$ cat config.mk
export PLATFORM = asap7
export DESIGN_NAME = decode_stage
export DESIGN_NICKNAME = d
export VERILOG_FILES = /design/src/rtl/decode_stage.sv
export SDC_FILE = /design/constraint.sdc
export NUM_CORES = 1
export LEC_CHECK = 0
export BUFFER_PORTS_ARGS = -buffer_cell BUFx3_ASAP7_75t_R
export CAP_MARGIN = 20
export CORE_MARGIN = 1
export CORE_UTILIZATION = 53
export CORNER = BC
export CTS_CLUSTER_SIZE = 24
export DETAILED_ROUTE_END_ITERATION = 7
export HOLD_SLACK_MARGIN = 12.0
export PLACE_DENSITY = 0.83
export SKIP_LAST_GASP = 1
export SYNTH_ARGS = -nofsm -noshare
export SYNTH_HDL_FRONTEND = slang
export SYNTH_SLANG_ARGS = --single-unit
$ cat constraint.sdc
# times in ps, capacitances in fF
create_clock -name clk -period 350 [get_ports clk]
set_input_delay 0 -clock clk [delete_from_list [all_inputs] [get_ports clk]]
set_output_delay 0 -clock clk [all_outputs]
set_load 5 [all_outputs]
$ cat src/rtl/decode_stage.sv
// RV64I instruction-decode stage: IF/ID holding register, decode, register-file
// read with writeback bypass, load-use stall, and a registered ID/EX output.
module decode_stage #(
   parameter int XLEN = 64
) (
   input  logic            clk,
   input  logic            reset,
   input  logic            flush,
   input  logic            in_valid,
   output logic            in_ready,
   input  logic [31:0]     in_instr,
   input  logic [XLEN-1:0] in_pc,
   output logic [4:0]      read_reg1,
   output logic [4:0]      read_reg2,
   input  logic [XLEN-1:0] read_data1,
   input  logic [XLEN-1:0] read_data2,
   input  logic            wb_reg_write,
   input  logic [4:0]      wb_write_reg,
   input  logic [XLEN-1:0] wb_write_data,
   output logic            out_valid,
   input  logic            out_ready,
   output logic [XLEN-1:0] out_pc,
   output logic [XLEN-1:0] out_rs1_data,
   output logic [XLEN-1:0] out_rs2_data,
   output logic [XLEN-1:0] out_imm,
   output logic [4:0]      out_rd,
   output logic [6:0]      out_opcode,
   output logic [2:0]      out_funct3,
   output logic            out_funct7b5,
   output logic            out_reg_write,
   output logic            out_alu_src_imm,
   output logic            out_mem_read,
   output logic            out_mem_write,
   output logic            out_branch,
   output logic            out_jump,
   output logic            out_word_op,
   output logic            out_illegal
);

   typedef enum logic [6:0] {
      OPC_LUI       = 7'b0110111,
      OPC_AUIPC     = 7'b0010111,
      OPC_JAL       = 7'b1101111,
      OPC_JALR      = 7'b1100111,
      OPC_BRANCH    = 7'b1100011,
      OPC_LOAD      = 7'b0000011,
      OPC_STORE     = 7'b0100011,
      OPC_OP_IMM    = 7'b0010011,
      OPC_OP        = 7'b0110011,
      OPC_OP_IMM_32 = 7'b0011011,
      OPC_OP_32     = 7'b0111011
   } opcode_e;

   logic            id_valid;
   logic [31:0]     id_instr;
   logic [XLEN-1:0] id_pc;

   opcode_e         opcode;
   logic            legal, use_rs1, use_rs2, alu_src_imm, word_op;
   logic            reg_write, mem_read, mem_write, branch, jump;
   logic [XLEN-1:0] imm, imm_i, imm_s, imm_b, imm_u, imm_j;
   logic [XLEN-1:0] rs1_data, rs2_data;
   logic [4:0]      rd;
   logic            hazard, ex_adv, id_fire;

   assign opcode = opcode_e'(id_instr[6:0]);

   assign imm_i = {{(XLEN-12){id_instr[31]}}, id_instr[31:20]};
   assign imm_s = {{(XLEN-12){id_instr[31]}}, id_instr[31:25], id_instr[11:7]};
   assign imm_b = {{(XLEN-13){id_instr[31]}}, id_instr[31], id_instr[7],
                   id_instr[30:25], id_instr[11:8], 1'b0};
   assign imm_u = {{(XLEN-32){id_instr[31]}}, id_instr[31:12], 12'b0};
   assign imm_j = {{(XLEN-21){id_instr[31]}}, id_instr[31], id_instr[19:12],
                   id_instr[20], id_instr[30:21], 1'b0};

   // NOTE: every output of this block gets a default first, so no path through the case can infer a latch.
   always_comb begin
      legal       = 1'b0;
      use_rs1     = 1'b0;
      use_rs2     = 1'b0;
      alu_src_imm = 1'b0;
      word_op     = 1'b0;
      imm         = '0;
      case (opcode)
         OPC_LUI, OPC_AUIPC: begin legal = 1'b1; alu_src_imm = 1'b1; imm = imm_u; end
         OPC_JAL:            begin legal = 1'b1; alu_src_imm = 1'b1; imm = imm_j; end
         OPC_JALR, OPC_LOAD, OPC_OP_IMM: begin
            legal = 1'b1; use_rs1 = 1'b1; alu_src_imm = 1'b1; imm = imm_i;
         end
         OPC_BRANCH:         begin legal = 1'b1; use_rs1 = 1'b1; use_rs2 = 1'b1; imm = imm_b; end
         OPC_STORE: begin
            legal = 1'b1; use_rs1 = 1'b1; use_rs2 = 1'b1; alu_src_imm = 1'b1; imm = imm_s;
         end
         OPC_OP:             begin legal = 1'b1; use_rs1 = 1'b1; use_rs2 = 1'b1; end
         OPC_OP_IMM_32: begin
            legal = 1'b1; use_rs1 = 1'b1; alu_src_imm = 1'b1; word_op = 1'b1; imm = imm_i;
         end
         OPC_OP_32:          begin legal = 1'b1; use_rs1 = 1'b1; use_rs2 = 1'b1; word_op = 1'b1; end
         default: ;
      endcase
   end

   // Illegal opcodes fall out as zero here because none of them match.
   assign reg_write = legal && (opcode != OPC_BRANCH) && (opcode != OPC_STORE);
   assign mem_read  = (opcode == OPC_LOAD);
   assign mem_write = (opcode == OPC_STORE);
   assign branch    = (opcode == OPC_BRANCH);
   assign jump      = (opcode == OPC_JAL) || (opcode == OPC_JALR);
   assign rd        = reg_write ? id_instr[11:7] : '0;

   assign read_reg1 = (id_valid && use_rs1) ? id_instr[19:15] : '0;
   assign read_reg2 = (id_valid && use_rs2) ? id_instr[24:20] : '0;

   assign rs1_data = (wb_reg_write && wb_write_reg != '0 && wb_write_reg == read_reg1)
                     ? wb_write_data : read_data1;
   assign rs2_data = (wb_reg_write && wb_write_reg != '0 && wb_write_reg == read_reg2)
                     ? wb_write_data : read_data2;

   // Unused operands read x0, and out_rd is nonzero here, so they can never match.
   assign hazard   = id_valid && out_valid && out_mem_read && (out_rd != '0) &&
                     ((out_rd == read_reg1) || (out_rd == read_reg2));
   assign ex_adv   = !out_valid || out_ready;
   assign id_fire  = id_valid && ex_adv && !hazard;
   assign in_ready = !flush && (!id_valid || id_fire);

   // NOTE: state registers use non-blocking assignments so every flop samples pre-edge values.
   always_ff @(posedge clk) begin
      if (reset || flush) begin
         id_valid <= 1'b0;
         id_instr <= '0;
         id_pc    <= '0;
      end else if (in_valid && in_ready) begin
         id_valid <= 1'b1;
         id_instr <= in_instr;
         id_pc    <= in_pc;
      end else if (id_fire) begin
         id_valid <= 1'b0;
      end
   end

   always_ff @(posedge clk) begin
      if (reset || flush) begin
         out_valid       <= 1'b0;
         out_pc          <= '0;
         out_rs1_data    <= '0;
         out_rs2_data    <= '0;
         out_imm         <= '0;
         out_rd          <= '0;
         out_opcode      <= '0;
         out_funct3      <= '0;
         out_funct7b5    <= 1'b0;
         out_reg_write   <= 1'b0;
         out_alu_src_imm <= 1'b0;
         out_mem_read    <= 1'b0;
         out_mem_write   <= 1'b0;
         out_branch      <= 1'b0;
         out_jump        <= 1'b0;
         out_word_op     <= 1'b0;
         out_illegal     <= 1'b0;
      end else if (ex_adv) begin
         out_valid <= id_fire;
         if (id_fire) begin
            out_pc          <= id_pc;
            out_rs1_data    <= rs1_data;
            out_rs2_data    <= rs2_data;
            out_imm         <= imm;
            out_rd          <= rd;
            out_opcode      <= id_instr[6:0];
            out_funct3      <= id_instr[14:12];
            out_funct7b5    <= id_instr[30];
            out_reg_write   <= reg_write;
            out_alu_src_imm <= alu_src_imm;
            out_mem_read    <= mem_read;
            out_mem_write   <= mem_write;
            out_branch      <= branch;
            out_jump        <= jump;
            out_word_op     <= word_op;
            out_illegal     <= !legal;
         end
      end
   end

endmodule

# Word level (Yosys, flattened, before mapping)
# Cells that the tools add are included.
# op_classes
n_eq_ne	17
n_mux	13
n_reduce_logical	36
# op_table
cell	count
case mux 64 bit (5 select lines)	1
two-way mux 64 bit	2
equality test 7 x 6 -> 1 bit (second input constant)	4
equality test 7 x 5 -> 1 bit (second input constant)	3
equality test 7 bit (second input constant)	3
equality test 5 bit	4
OR reduction 8 bit	2
logical AND 1 bit	15
two-way mux 5 bit	3
OR reduction 11 bit	1
nonzero test 5 bit	2
OR reduction 4 bit	2
equality test 7 x 2 -> 1 bit (second input constant)	1
two-way mux 1 bit	7
!= test 7 x 6 -> 1 bit (second input constant)	1
!= test 7 bit (second input constant)	1
logical NOT 1 bit	5
logical OR 1 bit	5
OR reduction 2 bit	2
AND reduction 2 bit	1
nonzero test 2 bit	1
# totals
regBits	378
input_bits	299
out_inout_bits	292
wordCells	86

# Longest topological paths before layout
# Gate-level depths: netlist (run 1).
# depth
depth_word	14
mapped_depth	13

# Worst setup path before layout (run 1)
# No wires, ideal clock.
# synth_path
path_kind	reg-to-reg
startpoint	register id_instr[1]
endpoint	register id_pc[0]
setup_ps	15.2
t_arrival_ps	317.8
t_required_ps	334.8
path_slack_ps	17.1
path_stages_with_launch	13
synth_period_minus_slack_ps	332.9
path_cell_list	DFFHQNx1 NOR2x1 AND5x1 OA211x2 BUFx3 XNOR2x2 OR5x1 AND4x1 BUFx3 NAND2x1 BUFx2 BUFx2 OA211x2
# synth_between
elab_chain_cells	13
elab_cells_between_ends	25
# synth_rtl
item	line	source
from (decl)	55	logic [31:0] id_instr;
from (signal assigned)	134	id_instr <= in_instr;
equality test 7 x 6 -> 1 bit or equality test 7 bit (tied branches)	84	case (opcode)
OR reduction 4 bit (no source line) *	--	
two-way mux 1 bit *	84	
logical AND 1 bit *	112	assign read_reg2 = (id_valid && use_rs2) ? id_instr[24:20] : '0;
two-way mux 5 bit *	112	
named net read_reg2[0]	14	output logic [4:0] read_reg2,
equality test 5 bit *	121	((out_rd == read_reg1) || (out_rd == read_reg2));
logical OR 1 bit *	121	
logical AND 1 bit *	120	assign hazard = id_valid && out_valid && out_mem_read && (out_rd != '0) &&
logical NOT 1 bit *	123	assign id_fire = id_valid && ex_adv && !hazard;
logical AND 1 bit *	123	
logical OR 1 bit *	124	assign in_ready = !flush && (!id_valid || id_fire);
logical AND 1 bit *	124	
logical AND 1 bit *	132	end else if (in_valid && in_ready) begin
to (signal assigned)	135	id_pc <= in_pc;
to (decl)	56	logic [XLEN-1:0] id_pc;
# The timed path passes the listed nets; every way through them passes the cells marked *.
# A chain may end at the register's enable or synchronous reset.

# Worst setup path in the final report (run 1)
# layout_path
startpoint	register id_instr[0]
endpoint	register out_imm[1]
# layout_between
elab_chain_cells	11
elab_cells_between_ends	29
# layout_rtl
item	line	source
equality test 7 x 2 -> 1 bit (tied with other cells)	84	
OR reduction 8 bit (no source line) or OR reduction 4 bit (tied branches)	--	
two-way mux 1 bit	84	
logical AND 1 bit, on equally long branches	111, 112	
two-way mux 5 bit, on equally long branches	111, 112	
equality test 5 bit	121	
logical OR 1 bit	121	
logical AND 1 bit	120	
logical NOT 1 bit	123	
logical AND 1 bit	123	
AND reduction 2 bit (no source line)	--	
to (signal assigned)	166	out_imm <= imm;
to (decl)	25	output logic [XLEN-1:0] out_imm,
# Several ways; a longest one is shown, not always the timed one.

==> results.md, run 1 <==
- The run finished, with violations left.
- The final reports fail on negative hold slack, negative setup slack.
- The length in cells of the worst reg-to-reg path is 9.
- The worst-case IR drop observed on VDD is 6.37 mV.
- The switching power is 0.000943 W.
- The number of rows created at floorplan is 78.
- Prior to clock tree synthesis, the placed netlist has a worst setup slack of 14.0 ps.
- The first global-routing pass estimated 11.6 mm of wire.
- The area share of the largest cell type after synthesis is 0.418.
- STA classifies the critical path endpoint as a flip-flop.
- The number of nets in the finished design is 3892.
- The final setup slack of the worst path is -15.3 ps.
- The largest total area in the synthesized netlist belongs to DFFHQNx1.
- The power density relative to cell area is 9270 nW/um^2.
- The switching portion of total power is 0.267.
- The fraction of layout instances using a drive strength above 1 is 0.669.
- The logic gate share of total power is 0.237.
- For this block, the via count after detailed routing is 28500.
- The average cell area after synthesis is 0.122 sq um.
- Clock-pin slew was measured on the worst setup and hold paths at 19 ps.
- Based on the critical path, the design can be clocked at up to 2740 MHz.
- The max-slew headroom at the worst pin is 0.252.
- TritonCTS created 19 clock buffers.
- The floorplan step set the die height to 23.3 um.
- The setup path with the least slack is of type flip-flop to flip-flop.
- The design internal power is 0.00259 W.
- The clock period minus final worst setup slack is 365 ps.
- For this run, the number of Yosys warnings is 1.
- The weighted congestion at the end of routability-driven global placement is 0.596.
- The area growth from synthesis to layout is 58.0%.
- The die boundary width is 23.3 um.
- The ratio of final minimum period to clock period is 1.04.
- The type of the most critical hold path is input port to flip-flop.
- The number of ports placed on the die boundary is 591.
- The reg-to-reg endpoint is out_imm[1].
- The share of total power dissipated in sequential elements is 0.442.
- The via count of the first global-routing pass is 21200.
- Dividing the detail-routed via count by the number of cells gives 7.56.
- The maximum number of pins on one net before global-route repair is 83.
- Once placement completed, the tool counted placed cells totaling 2571.
- The clock reaches the later pin of the worst-skew pair after 73 ps.
- The number of synthesized register bits is 346.
- The worst hold slack across all endpoints is -19.8 ps.
- The worst hold path begins at wb_write_data[63].
- For this run, the total global-route usage over all layers was measured as 0.166.
- The initial detailed-routing violation count is 827.
- Setup repair after global routing could not meet its margin everywhere.
- The final max-slew violation count came to 0.
- The type of element launching the critical path is a flip-flop.
- The worst clock skew is 11.2 ps.
- The clock passes through at most 3 buffers.
- Dividing the detail-routed wire length by the instance count gives 2.88 um.
- After global routing the overflow that remains totals 0.
- Yosys attributes the largest share of cell area to DFFHQNx1 42%, OA211x2 13%, OA21x2 8.5%.
- The floorplan step defined a core boundary enclosing 448 sq um.
- The share of power burned in the clock network is 0.321.
- The worst register-to-register path has a setup slack of -15 ps.
- The deepest level of the CTS H-tree is 1.
- The sequential cell area fraction in the yosys report is 0.418.
- The floorplan step defined a die boundary enclosing 545 sq um.
- The post-detailed-route DRC marker count is 0.
- The number of cells produced by synthesis is 1978.
- For the worst setup path, the data arrival time is 430 ps.
- The final routed wirelength across all metal layers is 10.8 mm.
- Counting every net in the synthesized netlist gives 2277.
- The tree is rooted in a BUFx8.
- 0 antenna diodes ended up in the layout.
- The routed design uses 5.41 mm of M3 wire.
- The sink count of the clock tree is 346.
- The reported max-cap violation count is 0.
- The transition time at the pin with the least slew margin is 240 ps.
- The maximum fanout count along the critical path is 82.
- The final-report hold violation count came to 84.
- For this configuration, the core starts out at a cell density of 0.539.
- The number of different library cells in the post-synthesis netlist is 33.
- The hold path endpoint is out_rs1_data[63].
- The placed wire-length estimate is 5.10 mm.
- The startpoint of the lowest-slack register-to-register path is id_instr[0].
- The detailed router put a total of 2.66 mm of wire on M2.
- Summed over all cells, the static leakage comes to 261 nW.
- The total iterations of the first detailed-routing run is 4.
- The count of input and output buffers is 590.
- The data required time of the critical path is 415 ps.
- The CTS tree is done.
- The M4 wire length is 1.96 mm.
- Setup violations remaining at the end of the flow were counted as 34.
- The post-detailed-route count of antenna-violating nets is 0.
- The cell area after synthesis is 241 sq um.
- The depth of the worst hold-timing path is 5.
- The post-route non-filler standard cell count is 3761.
## logic make-up (layout without fill, tap and decap cells)
group	count (synthesis)	in the layout	share of synthesized area
and+or+nand+nor	312	312	0.115
DFF	346	346	0.418
buffers and inverters	561	2188	0.128
xor gates and xnor gates	12	12	0.00797
AOI/OAI and AO/OA	747	747	0.330
## layout by cell type, fill, tap and decap left out, types with 3 or more instances in the layout
cell type,n
AOI21x1,7
AO21x1,230
XNOR2x2,10
OAI22x1,5
AO221x1,6
INVx3,3
AO32x1,7
AND2x2,77
DFFHQNx1,344
BUFx2,1153
BUFx12,4
BUFx4f,3
INVx1,357
AOI211x1,9
BUFx3,621
BUFx8,3
OR2x2,16
OR4x1,5
AND3x1,6
OR5x1,5
OR3x1,18
BUFx16f,16
NAND2x1,161
AND4x1,6
NOR2x1,9
OA211x2,261
BUFx6f,20
OA21x2,202
AOI221x1,11
AO22x1,3
## critical path, stage by stage, from the launching register on
cell and delay (ps):
DFFHQNx1 47, NOR2x1 22, AND5x2 35, OA211x2 28
XNOR2x2 27, AND5x1 20, AO221x2 31, BUFx24 24
AO221x1 44, OA211x2 26
## cells in the mapped netlist
| library cell | n |
|---|---|
| OA31x2 | 2 |
| AOI221x1 | 11 |
| AO32x1 | 7 |
| XOR2x2 | 2 |
| BUFx3 | 11 |
| BUFx2 | 184 |
| OR3x1 | 18 |
| OR5x1 | 5 |
| OR4x1 | 5 |
| AND4x1 | 7 |
| DFFHQNx1 | 346 |
| INVx1 | 357 |
| XNOR2x2 | 10 |
| OAI22x1 | 5 |
| OR2x2 | 16 |
| AOI21x1 | 7 |
| AND2x2 | 77 |
| AOI211x1 | 9 |
| AO211x2 | 1 |
| AO222x2 | 1 |
| NOR2x1 | 11 |
| AND5x1 | 4 |
| AO22x1 | 3 |
| AND3x1 | 6 |
| OA21x2 | 202 |
| OA22x2 | 1 |
| INVx2 | 1 |
| BUFx4f | 8 |
| OA211x2 | 261 |
| AO21x1 | 230 |
| NOR3x1 | 1 |
| NAND2x1 | 162 |
| AO221x1 | 7 |
## power groups by stage
stage / clock, W / sequential (W) / combinational [W]
5_1_grt: 0.00116 / 0.00156 / 0.000850
2_1_floorplan: 0 / 0.00161 / 0.000333
3_3_place_gp: 0 / 0.00161 / 0.000496
3_5_place_dp: 0 / 0.00161 / 0.000499
4_1_cts: 0.00111 / 0.00156 / 0.000631
6_report: 0.00114 / 0.00156 / 0.000838
## layer usage
layer  GRT usage  part of all wire
M2         0.341              0.25
M3         0.344              0.50
M4        0.0812              0.18
M5        0.0419             0.074
M6             0           0.00055
M7             0            0.0010
## flip-flops by register name (all words and copies together) (netlist names), 5 cells and up
register / count
id_pc: 64
out_pc: 64
out_rs1_data: 64
out_rs2_data: 64
id_instr: 32
out_imm: 32
out_opcode: 7
out_rd: 5
## timing repair
item,4_1_cts,5_1_grt
hold buffers,523,628
gates resized for setup,4,12
pin swaps,1,3
setup buffers,2,4
setup endpoints to repair,1,23
hold endpoints to repair,250,238
## per-stage QoR
| stage | setup TNS, ps | power, W | area, sq um | util | hold slack [ps] |
|---|---|---|---|---|---|
| 6_report | -145 | 0.00354 | 381 | 0.851 | -19.8 |
| 5_1_grt | -83.6 | 0.00357 | 381 | 0.851 | -20.9 |
| 4_1_cts | 0 | 0.00330 | 335 | 0.747 | -39.5 |
| 3_5_place_dp | 0 | 0.00211 | 289 | 0.644 | 21.6 |
| 3_3_place_gp | 0 | 0.00211 | 289 | 0.644 | 21.5 |
| 2_1_floorplan | 0 | 0.00194 | 241 | - | 11.1 |
## cell type report
type | count | area, sq um
clock buffers | 28 | 7.09
clock inverters | 5 | 0.467
fillers | 1222 | 66.6
inverters | 358 | 15.7
multi-input cells | 1071 | 110
flip-flops and latches | 346 | 101
well taps | 156 | 4.55
repair buffers | 1797 | 143
## worst max path at each step
| stage | startpoint | endpoint | slack [ps] | cells past startpoint |
|---|---|---|---|---|
| floorplan | id_instr[1] | id_pc[0] | 17 | 12 |
| global placement | id_instr[1] | out_pc[19] | 21 | 11 |
| finish | id_instr[0] | out_imm[1] | -15 | 9 |
| detailed placement | id_instr[1] | out_pc[22] | 14 | 11 |
| CTS | id_instr[0] | out_rs2_data[54] | 0.4 | 13 |
| global route | id_instr[0] | out_imm[1] | -9 | 9 |
Power figures use the tool's default switching activity.
==> inputs of run 2 (changes only) <==
==> constraint.sdc (replaced) <==
# times in ps, capacitances in fF
create_clock -name clk -period 371 [get_ports clk]
set_input_delay 0 -clock clk [delete_from_list [all_inputs] [get_ports clk]]
set_output_delay 0 -clock clk [all_outputs]
set_load 5 [all_outputs]
==> run 2 against run 1 <==
Against the previous run: the flow still finishes with violations (negative hold slack, negative setup slack); sequential cell count did not move; sequential power fell by 5%; wire length rose by 0.75%; core utilization fell by 0.19 points; via count rose by 0.92%; power fell by 5.5%; clock power fell by 4%; largest cell class unchanged; largest power group unchanged.
==> results.md, run 2 (synthesized netlist as in run 1, its figures left out) <==
- The clock period minus final worst setup slack is 385 ps.
- In this run the worst setup path begins at id_instr[0].
- The setup slack at placement is 35.7 ps.
- The final setup slack of the worst path is -13.7 ps.
- The number of buffers and inverters on the critical path is 4.
- STA classifies the critical path startpoint as a flip-flop.
- The remaining global-route overflow is 0.
- The maximum number of pins on one net before global-route repair is 68.
- The count of placed standard cells including taps is 2567.
- The critical path endpoint category is a flip-flop.
- Clock skew on the completed layout was measured at 9.57 ps.
- The transition time at the pin with the least slew margin is 199 ps.
- The initial detailed-routing violation count is 831.
- The checks that failed: negative hold slack, negative setup slack.
- Power spread over the standard cell area amounts to 8780 nW/um^2.
- For this run, design rule violations remaining after detail routing come to 0.
- The setup slack of the most critical reg-to-reg path is -14 ps.
- The logic depth of the worst setup path including buffers is 12.
- The total iterations of the first detailed-routing run is 4.
- The insertion delay to the later sink of the worst-skew pair is 71 ps.
- The achievable frequency is 2600 MHz.
- The maximum buffer depth of the clock tree is 3.
- The initial core utilization is 0.539.
- The total die area is 545 sq um.
- The first-pass GRT wire length is 11.5 mm.
- The number of vias in the routed layout is 28700.
- The startpoint of the lowest-slack register-to-register path is id_instr[0].
- After detailed routing, the total wire length is 10.9 mm.
- The critical path's largest stage delay is 50 ps.
- The routed wire length on M3 is 5.37 mm.
- The number of antenna diodes in the final layout is 0.
- Summing internal, switching and leakage power gives 0.00334 W.
- For this design, the slowest cell found on the critical path is DFFHQNx2.
- The most frequent cell on the critical path is BUFx2.
- In the layout the commonest cells are 1156 x BUFx2, 624 x BUFx3, 357 x INVx1.
- The share of total power dissipated in sequential elements is 0.441.
- The final max-slew violation count came to 0.
- The reg-to-reg endpoint is out_rs2_data[11].
- Counting cells, the worst reg-to-reg path comes to 12.
- Max-cap violations in this run came to 0.
- The ratio of final minimum period to clock period is 1.04.
- Counting every sink on the clock net gives 346.
- The final layout contains 3890 nets.
- The critical path in this run is classified as flip-flop to flip-flop.
- Of the cells placed in the final design, the portion with a size suffix greater than 1 is 0.670.
- After clock tree synthesis, the clock-pin slew on the worst setup and hold paths is 15 ps.
- The die is 23.3 um wide.
- The count of input and output buffers is 590.
- After detailed routing, the average wire length per cell comes to 2.91 um.
- The critical path ends at out_rs2_data[11].
- For the worst setup path, the data required time is 436 ps.
- At the worst endpoint, the arrival time is 449 ps.
- The flow ran to the end, but the final reports show violations.
- The share of total power dissipated in the clock network is 0.328.
- Dividing the detail-routed via count by the number of cells gives 7.64.
- The internal power of the cells totals 0.00246 W.
- The switching portion of total power is 0.263.
- The maximum fanout count along the critical path is 64.
- The library cell used most frequently in the layout, excluding fill and tap cells, is BUFx2.
- The signal on the critical path passes through OR2x2, OR4x1, OR3x1, AO221x1, OR5x1, BUFx6f, AND2x2, BUFx2, AO21x1, BUFx2, OA211x2, BUFx2.
- The worst pin sits at a relative slew slack of 0.378.
- The leakage power figure is 263 nW.
- The logic gate share of total power is 0.231.
- The placeable core region is 448 sq um.
- The post-detailed-route count of antenna-violating nets is 0.
- The routed design uses 1.98 mm of M4 wire.
- The number of ports placed on the die boundary is 591.
- From bottom edge to top edge, the die measures 23.3 um.
- The deepest level of the CTS H-tree is 1.
- The congestion estimate from routability-driven global placement came to 0.598.
- The via count of the first global-routing pass came to 21300.
- The highest layer touched by signal routing is M7.
- The layout-stage area growth over the synthesis result is 57.7%.
- The master cell of the clock root buffer is BUFx8.
- On the final layout, the worst hold slack is -23.5 ps.
- The family with the most delay on the worst path is simple AND/OR/NAND/NOR gates.
- The CTS tree is done.
- The final core utilization is 0.849.
- The placed wire-length estimate is 5.08 mm.
- The analysis attributes to net switching a power of 0.000880 W.
- Across the VDD grid, the largest voltage drop is 5.95 mV.
- The number of rows created at floorplan is 78.
- The final-report hold violation count was 66.
- The type of the most critical hold path is input port to flip-flop.
- In the final routing, the length of wire on M2 measures 2.66 mm.
- Setup violations remaining at the end of the flow were counted as 59.
- Counting the buffers created by CTS gives 19.
- The global-route usage over all layers is 0.165.
- The finished layout holds 3758 standard cells, fillers aside.
run 2: worst min-delay path: stages:
cell and delay [ps]:
BUFx3 10, OA21x2 11, AO21x1 15, OA21x2 18
run 2: how the worst min path moves through the flow:
| stage | startpoint | end | slack, ps | depth (start not counted) |
|---|---|---|---|---|
| after floorplan | in_instr[0] | id_instr[0] | 11 | 1 |
| after global placement | in_pc[48] | id_pc[48] | 21 | 2 |
| after detailed placement | in_pc[34] | id_pc[34] | 22 | 2 |
| after CTS | wb_write_data[57] | out_rs1_data[57] | -40 | 3 |
| after global routing | read_data1[29] | out_rs1_data[29] | -26 | 4 |
| final | read_data1[29] | out_rs1_data[29] | -23 | 4 |
run 2: cell type report:
class	instances	area (sq um)
repair buffers	1795	142
multi-input cells	1071	110
flip-flops and latches	346	101
fillers	1273	67.5
inverters	358	15.7
clock buffers	29	7.48
well taps	156	4.55
clock inverters	3	0.292
run 2: routing by layer:
metal	track usage	vias to the layer above
M1	-	9766
M2	0.337	14200
M3	0.345	3817
M4	0.0796	866
M5	0.0409	12
M6	0	6
M7	0	-
run 2: power groups by stage:
stage | logic [W] | clock network [W] | registers (W)
2_1_floorplan | 0.000314 | 0 | 0.00152
3_3_place_gp | 0.000465 | 0 | 0.00152
3_5_place_dp | 0.000469 | 0 | 0.00152
4_1_cts | 0.000581 | 0.00107 | 0.00148
5_1_grt | 0.000783 | 0.00111 | 0.00148
6_report | 0.000771 | 0.00110 | 0.00148
run 2: stage by stage:
step | setup TNS, ps | area [sq um]
after CTS | 0 | 334
after global routing | -205 | 381
after global placement | 0 | 288
after floorplan | 0 | 241
final | -340 | 381
after detailed placement | 0 | 288
run 2: timing repair:
action / CTS / global route
endpoints found under the setup margin: 1 / 12
endpoints found under the hold margin: 250 / 250
hold buffers: 523 / 628
setup buffers: 0 / 8
pin swaps: 0 / 4
resized for setup: 1 / 7
==> inputs of run 3 (changes only) <==
--- a/config.mk
+++ b/config.mk
@@ -7,6 +7,7 @@
 export LEC_CHECK = 0
 export BUFFER_PORTS_ARGS = -buffer_cell BUFx3_ASAP7_75t_R
 export CAP_MARGIN = 20
+export CORE_ASPECT_RATIO = 1.4
 export CORE_MARGIN = 1
 export CORE_UTILIZATION = 53
 export CORNER = BC
@@ -14,7 +15,6 @@
 export DETAILED_ROUTE_END_ITERATION = 7
 export HOLD_SLACK_MARGIN = 12.0
 export PLACE_DENSITY = 0.83
-export SKIP_LAST_GASP = 1
 export SYNTH_ARGS = -nofsm -noshare
 export SYNTH_HDL_FRONTEND = slang
 export SYNTH_SLANG_ARGS = --single-unit
==> run 3 against run 2 <==
Against the previous run: the run still ends with negative hold slack, negative setup slack unresolved; critical path depth unchanged; maximum frequency up 0.99%; first-iteration DRC count shrank 13%; die area up 0.22%; register-to-register slack improved by 4 ps; non-clock buffer count is 5 lower; sequential share of layout area up 0.082 points; core utilization fell by 0.93 points; wire length fell by 5.1%; cell area shrank 0.34%; count of clock-buffer cells in the layout is 5 lower; via count fell by 1.3%.
==> results.md, run 3 (synthesized netlist as in run 1, its figures left out) <==
- After clock tree synthesis, the clock-pin slew on the worst setup and hold paths is 18 ps.
- Along the worst path, the maximum fanout reaches 32.
- Setup violations remaining at the end of the flow were counted as 21.
- The deepest level of the CTS H-tree is 1.
- Counting stages on the worst path, the most repeated cell is BUFx2.
- The pre-antenna-repair detailed-routing pass consisted of 4 iterations.
- The run finished, with violations left.
- In the layout the commonest cells are 1161 x BUFx2, 614 x BUFx3, 357 x INVx1.
- The initial core utilization is 0.535.
- The final-report hold violation count is 67.
- The transition time at the pin with the least slew margin is 183 ps.
- 591 I/O pins were placed.
- The post-detailed-route count of antenna-violating nets is 0.
- The floorplan step set the die height to 27.3 um.
- In the finished design, the share of the clock period the worst path needs comes to 1.03.
- In this run the clock root is driven by a BUFx8.
- The logic gate share of total power is 0.241.
- The slowest cell on the critical path is DFFHQNx1.
- The final reports fail on negative hold slack, negative setup slack.
- In this run the worst setup path begins at id_valid.
- The number of rows created at floorplan is 93.
- Detailed routing placed a total of 2.00 mm of wire on M4.
- The endpoint arrival time on the critical path is 441 ps.
- The initial detailed-routing violation count is 724.
- The worst hold path was traced through 5 stages.
- In this run, CTS created clock tree buffers numbering 18.
- The most common cell after layout, fill and taps aside is BUFx2.
- The M2 wire length is 2.77 mm.
- The first global-routing pass estimated 11.7 mm of wire.
- For this run, the top clock speed supported by timing is 2630 MHz.
- The via count of the first global-routing pass is 21000.
- The share of total power dissipated in sequential elements is 0.459.
- The count of input and output buffers is 590.
- After detailed routing, the average wire length per cell comes to 2.75 um.
- The design internal power is 0.00237 W.
- The maximum number of pins on one net before global-route repair is 80.
- In the final layout, flip-flops and latches occupy 101 sq um.
- The number of nets in the finished design is 3884.
- The type of the most critical hold path is input port to flip-flop.
- The routed wire length on M3 is 4.96 mm.
- The worst path in the final design needs a cycle of 381 ps, including I/O delays and setup.
- Once layout is complete, the cells apart from fillers number 3776.
- For this design the ratio of total power to cell area is 8470 nW/um^2.
- The worst setup path is captured at a flip-flop.
- In this run the tightest slew margin relative to its limit is 0.428.
- The worst hold slack across all endpoints is -12.1 ps.
- The die boundary width is 20.0 um.
- Summing over every cut layer, the via total after detailed routing is 28300.
- Summed over all layers, the global routing overflow is 0.
- The worst setup path is launched from a flip-flop.
- The number of vias per cell after detailed routing is 7.51.
- Across the VDD grid, the largest voltage drop is 4.93 mV.
- Once routing completed, OpenROAD measured the worst setup slack at -9.90 ps.
- Routability-driven placement finished with a final weighted congestion of 0.616.
- The layout-stage area growth over the synthesis result is 57.1%.
- The CTS tree is done.
- The switching power is 0.000841 W.
- Traced cell by cell, the critical path runs through INVx1, AND2x2, OA211x2, AO21x1, OR5x1, BUFx3, OA21x2, BUFx2, AO21x1, BUFx2, BUFx2, OA21x2.
- After detailed placement, the design holds a cell count of 2589.
- The share of power burned in the clock network is 0.300.
- The post-detailed-route DRC marker count is 0.
- The region available for standard cell placement spans 452 sq um.
- The reported max-cap violation count is 0.
- In this run the most critical hold path is launched from in_pc[49].
- The antenna diode count is 0.
- The family with the most delay on the worst path is compound AO/OA/AOI/OAI gates.
- The final max-slew violation count is 0.
- The critical path's largest stage delay is 61 ps.
- Counting along the longest clock path gives a buffer depth of 3.
- The placed wire-length estimate is 5.02 mm.
- Between clock sinks in the finished design, the worst skew comes to 6.63 ps.
- The insertion delay to the later sink of the worst-skew pair is 69 ps.
- The switching portion of total power is 0.262.
- The die covers 546 sq um.
- The data required time of the critical path is 431 ps.
- For this block, the routed nets add up to 10.4 mm of wire.
- The startpoint-to-endpoint class of the critical path is flip-flop to flip-flop.
- The number of fillers in the final layout is 1279.
- In this run the static leakage power is 260 nW.
- The global-route usage over all layers is 0.166.
- The sink count of the clock tree is 346.
- The startpoint identified for the worst register-to-register timing path is id_valid.
- The length in cells of the worst reg-to-reg path is 12.
- The fraction of layout instances using a drive strength above 1 is 0.667.
- The number of buffers and inverters on the critical path is 5.
- The logic depth of the worst setup path including buffers is 12.
- The multi-input logic area is 110 sq um.
-- run 3: cell count changes in the layout (fill, tap and decap cells not counted), moves of 2 or more --
cell / before / now
BUFx2: 1156 / 1161
BUFx3: 624 / 614
BUFx4f: 1 / 3
BUFx6f: 19 / 14
DFFHQNx1: 343 / 345
DFFHQNx2: 3 / 1
-- run 3: worst paths after layout --
kind | end | slack (ps)
max | out_rs1_data[40] | -10
min | id_pc[49] | -12
max reg2reg | out_rs1_data[40] | -10
min reg2reg | out_imm[15] | 41
-- run 3: per-layer routing --
| layer | vias up | global-route usage | part of all wire |
|---|---|---|---|
| M4 | 642 | 0.0789 | 0.19 |
| M3 | 3828 | 0.339 | 0.48 |
| M2 | 14100 | 0.350 | 0.27 |
| M5 | 47 | 0.0403 | 0.056 |
| M1 | 9748 | - | - |
| M6 | 4 | 0 | 0.0042 |
| M7 | - | 0 | 0.0013 |
-- run 3: worst register-to-register path: stages, from the launching register on --
cell,delay [ps]
DFFHQNx1,61
INVx1,26
AND2x2,23
OA211x2,32
AO21x1,18
OR5x1,43
BUFx3,26
OA21x2,69
BUFx2,15
AO21x1,16
BUFx2,14
BUFx2,13
OA21x2,16
-- run 3: power groups by stage --
stage | logic [W] | registers (W) | clock network (W)
finish | 0.000774 | 0.00148 | 0.000963
global route | 0.000786 | 0.00148 | 0.000988
CTS | 0.000584 | 0.00148 | 0.000952
detailed placement | 0.000468 | 0.00152 | 0
global placement | 0.000465 | 0.00152 | 0
floorplan | 0.000314 | 0.00152 | 0
-- run 3: what timing repair did --
item                                    in CTS  in global routing
hold buffers                               528                632
endpoints found under the setup margin       0                 11
gates resized for setup                      0                  2
endpoints found under the hold margin      250                243
setup buffers                                0                  2
-- run 3: layout make-up --
| type | count | area share |
|---|---|---|
| clock inverter | 1 | 0.000192 |
| sequential | 346 | 0.266 |
| clock buffer | 24 | 0.0166 |
| inverter | 358 | 0.0413 |
| multi-input combinational | 1071 | 0.289 |
| timing repair buffer | 1790 | 0.372 |
| tap | 186 | 0.0143 |
-- run 3: per-stage QoR --
step                setup TNS [ps]   util  total power, W  worst slack, ps  area, sq um
finish                        -103  0.840         0.00321            -9.90          379
detailed placement               0  0.638         0.00199             24.2          288
floorplan                        0      -         0.00183             38.1          241
global placement                 0  0.638         0.00199             30.3          288
global route                 -6.65  0.840         0.00325            -4.91          379
CTS                              0  0.738         0.00301             11.7          333
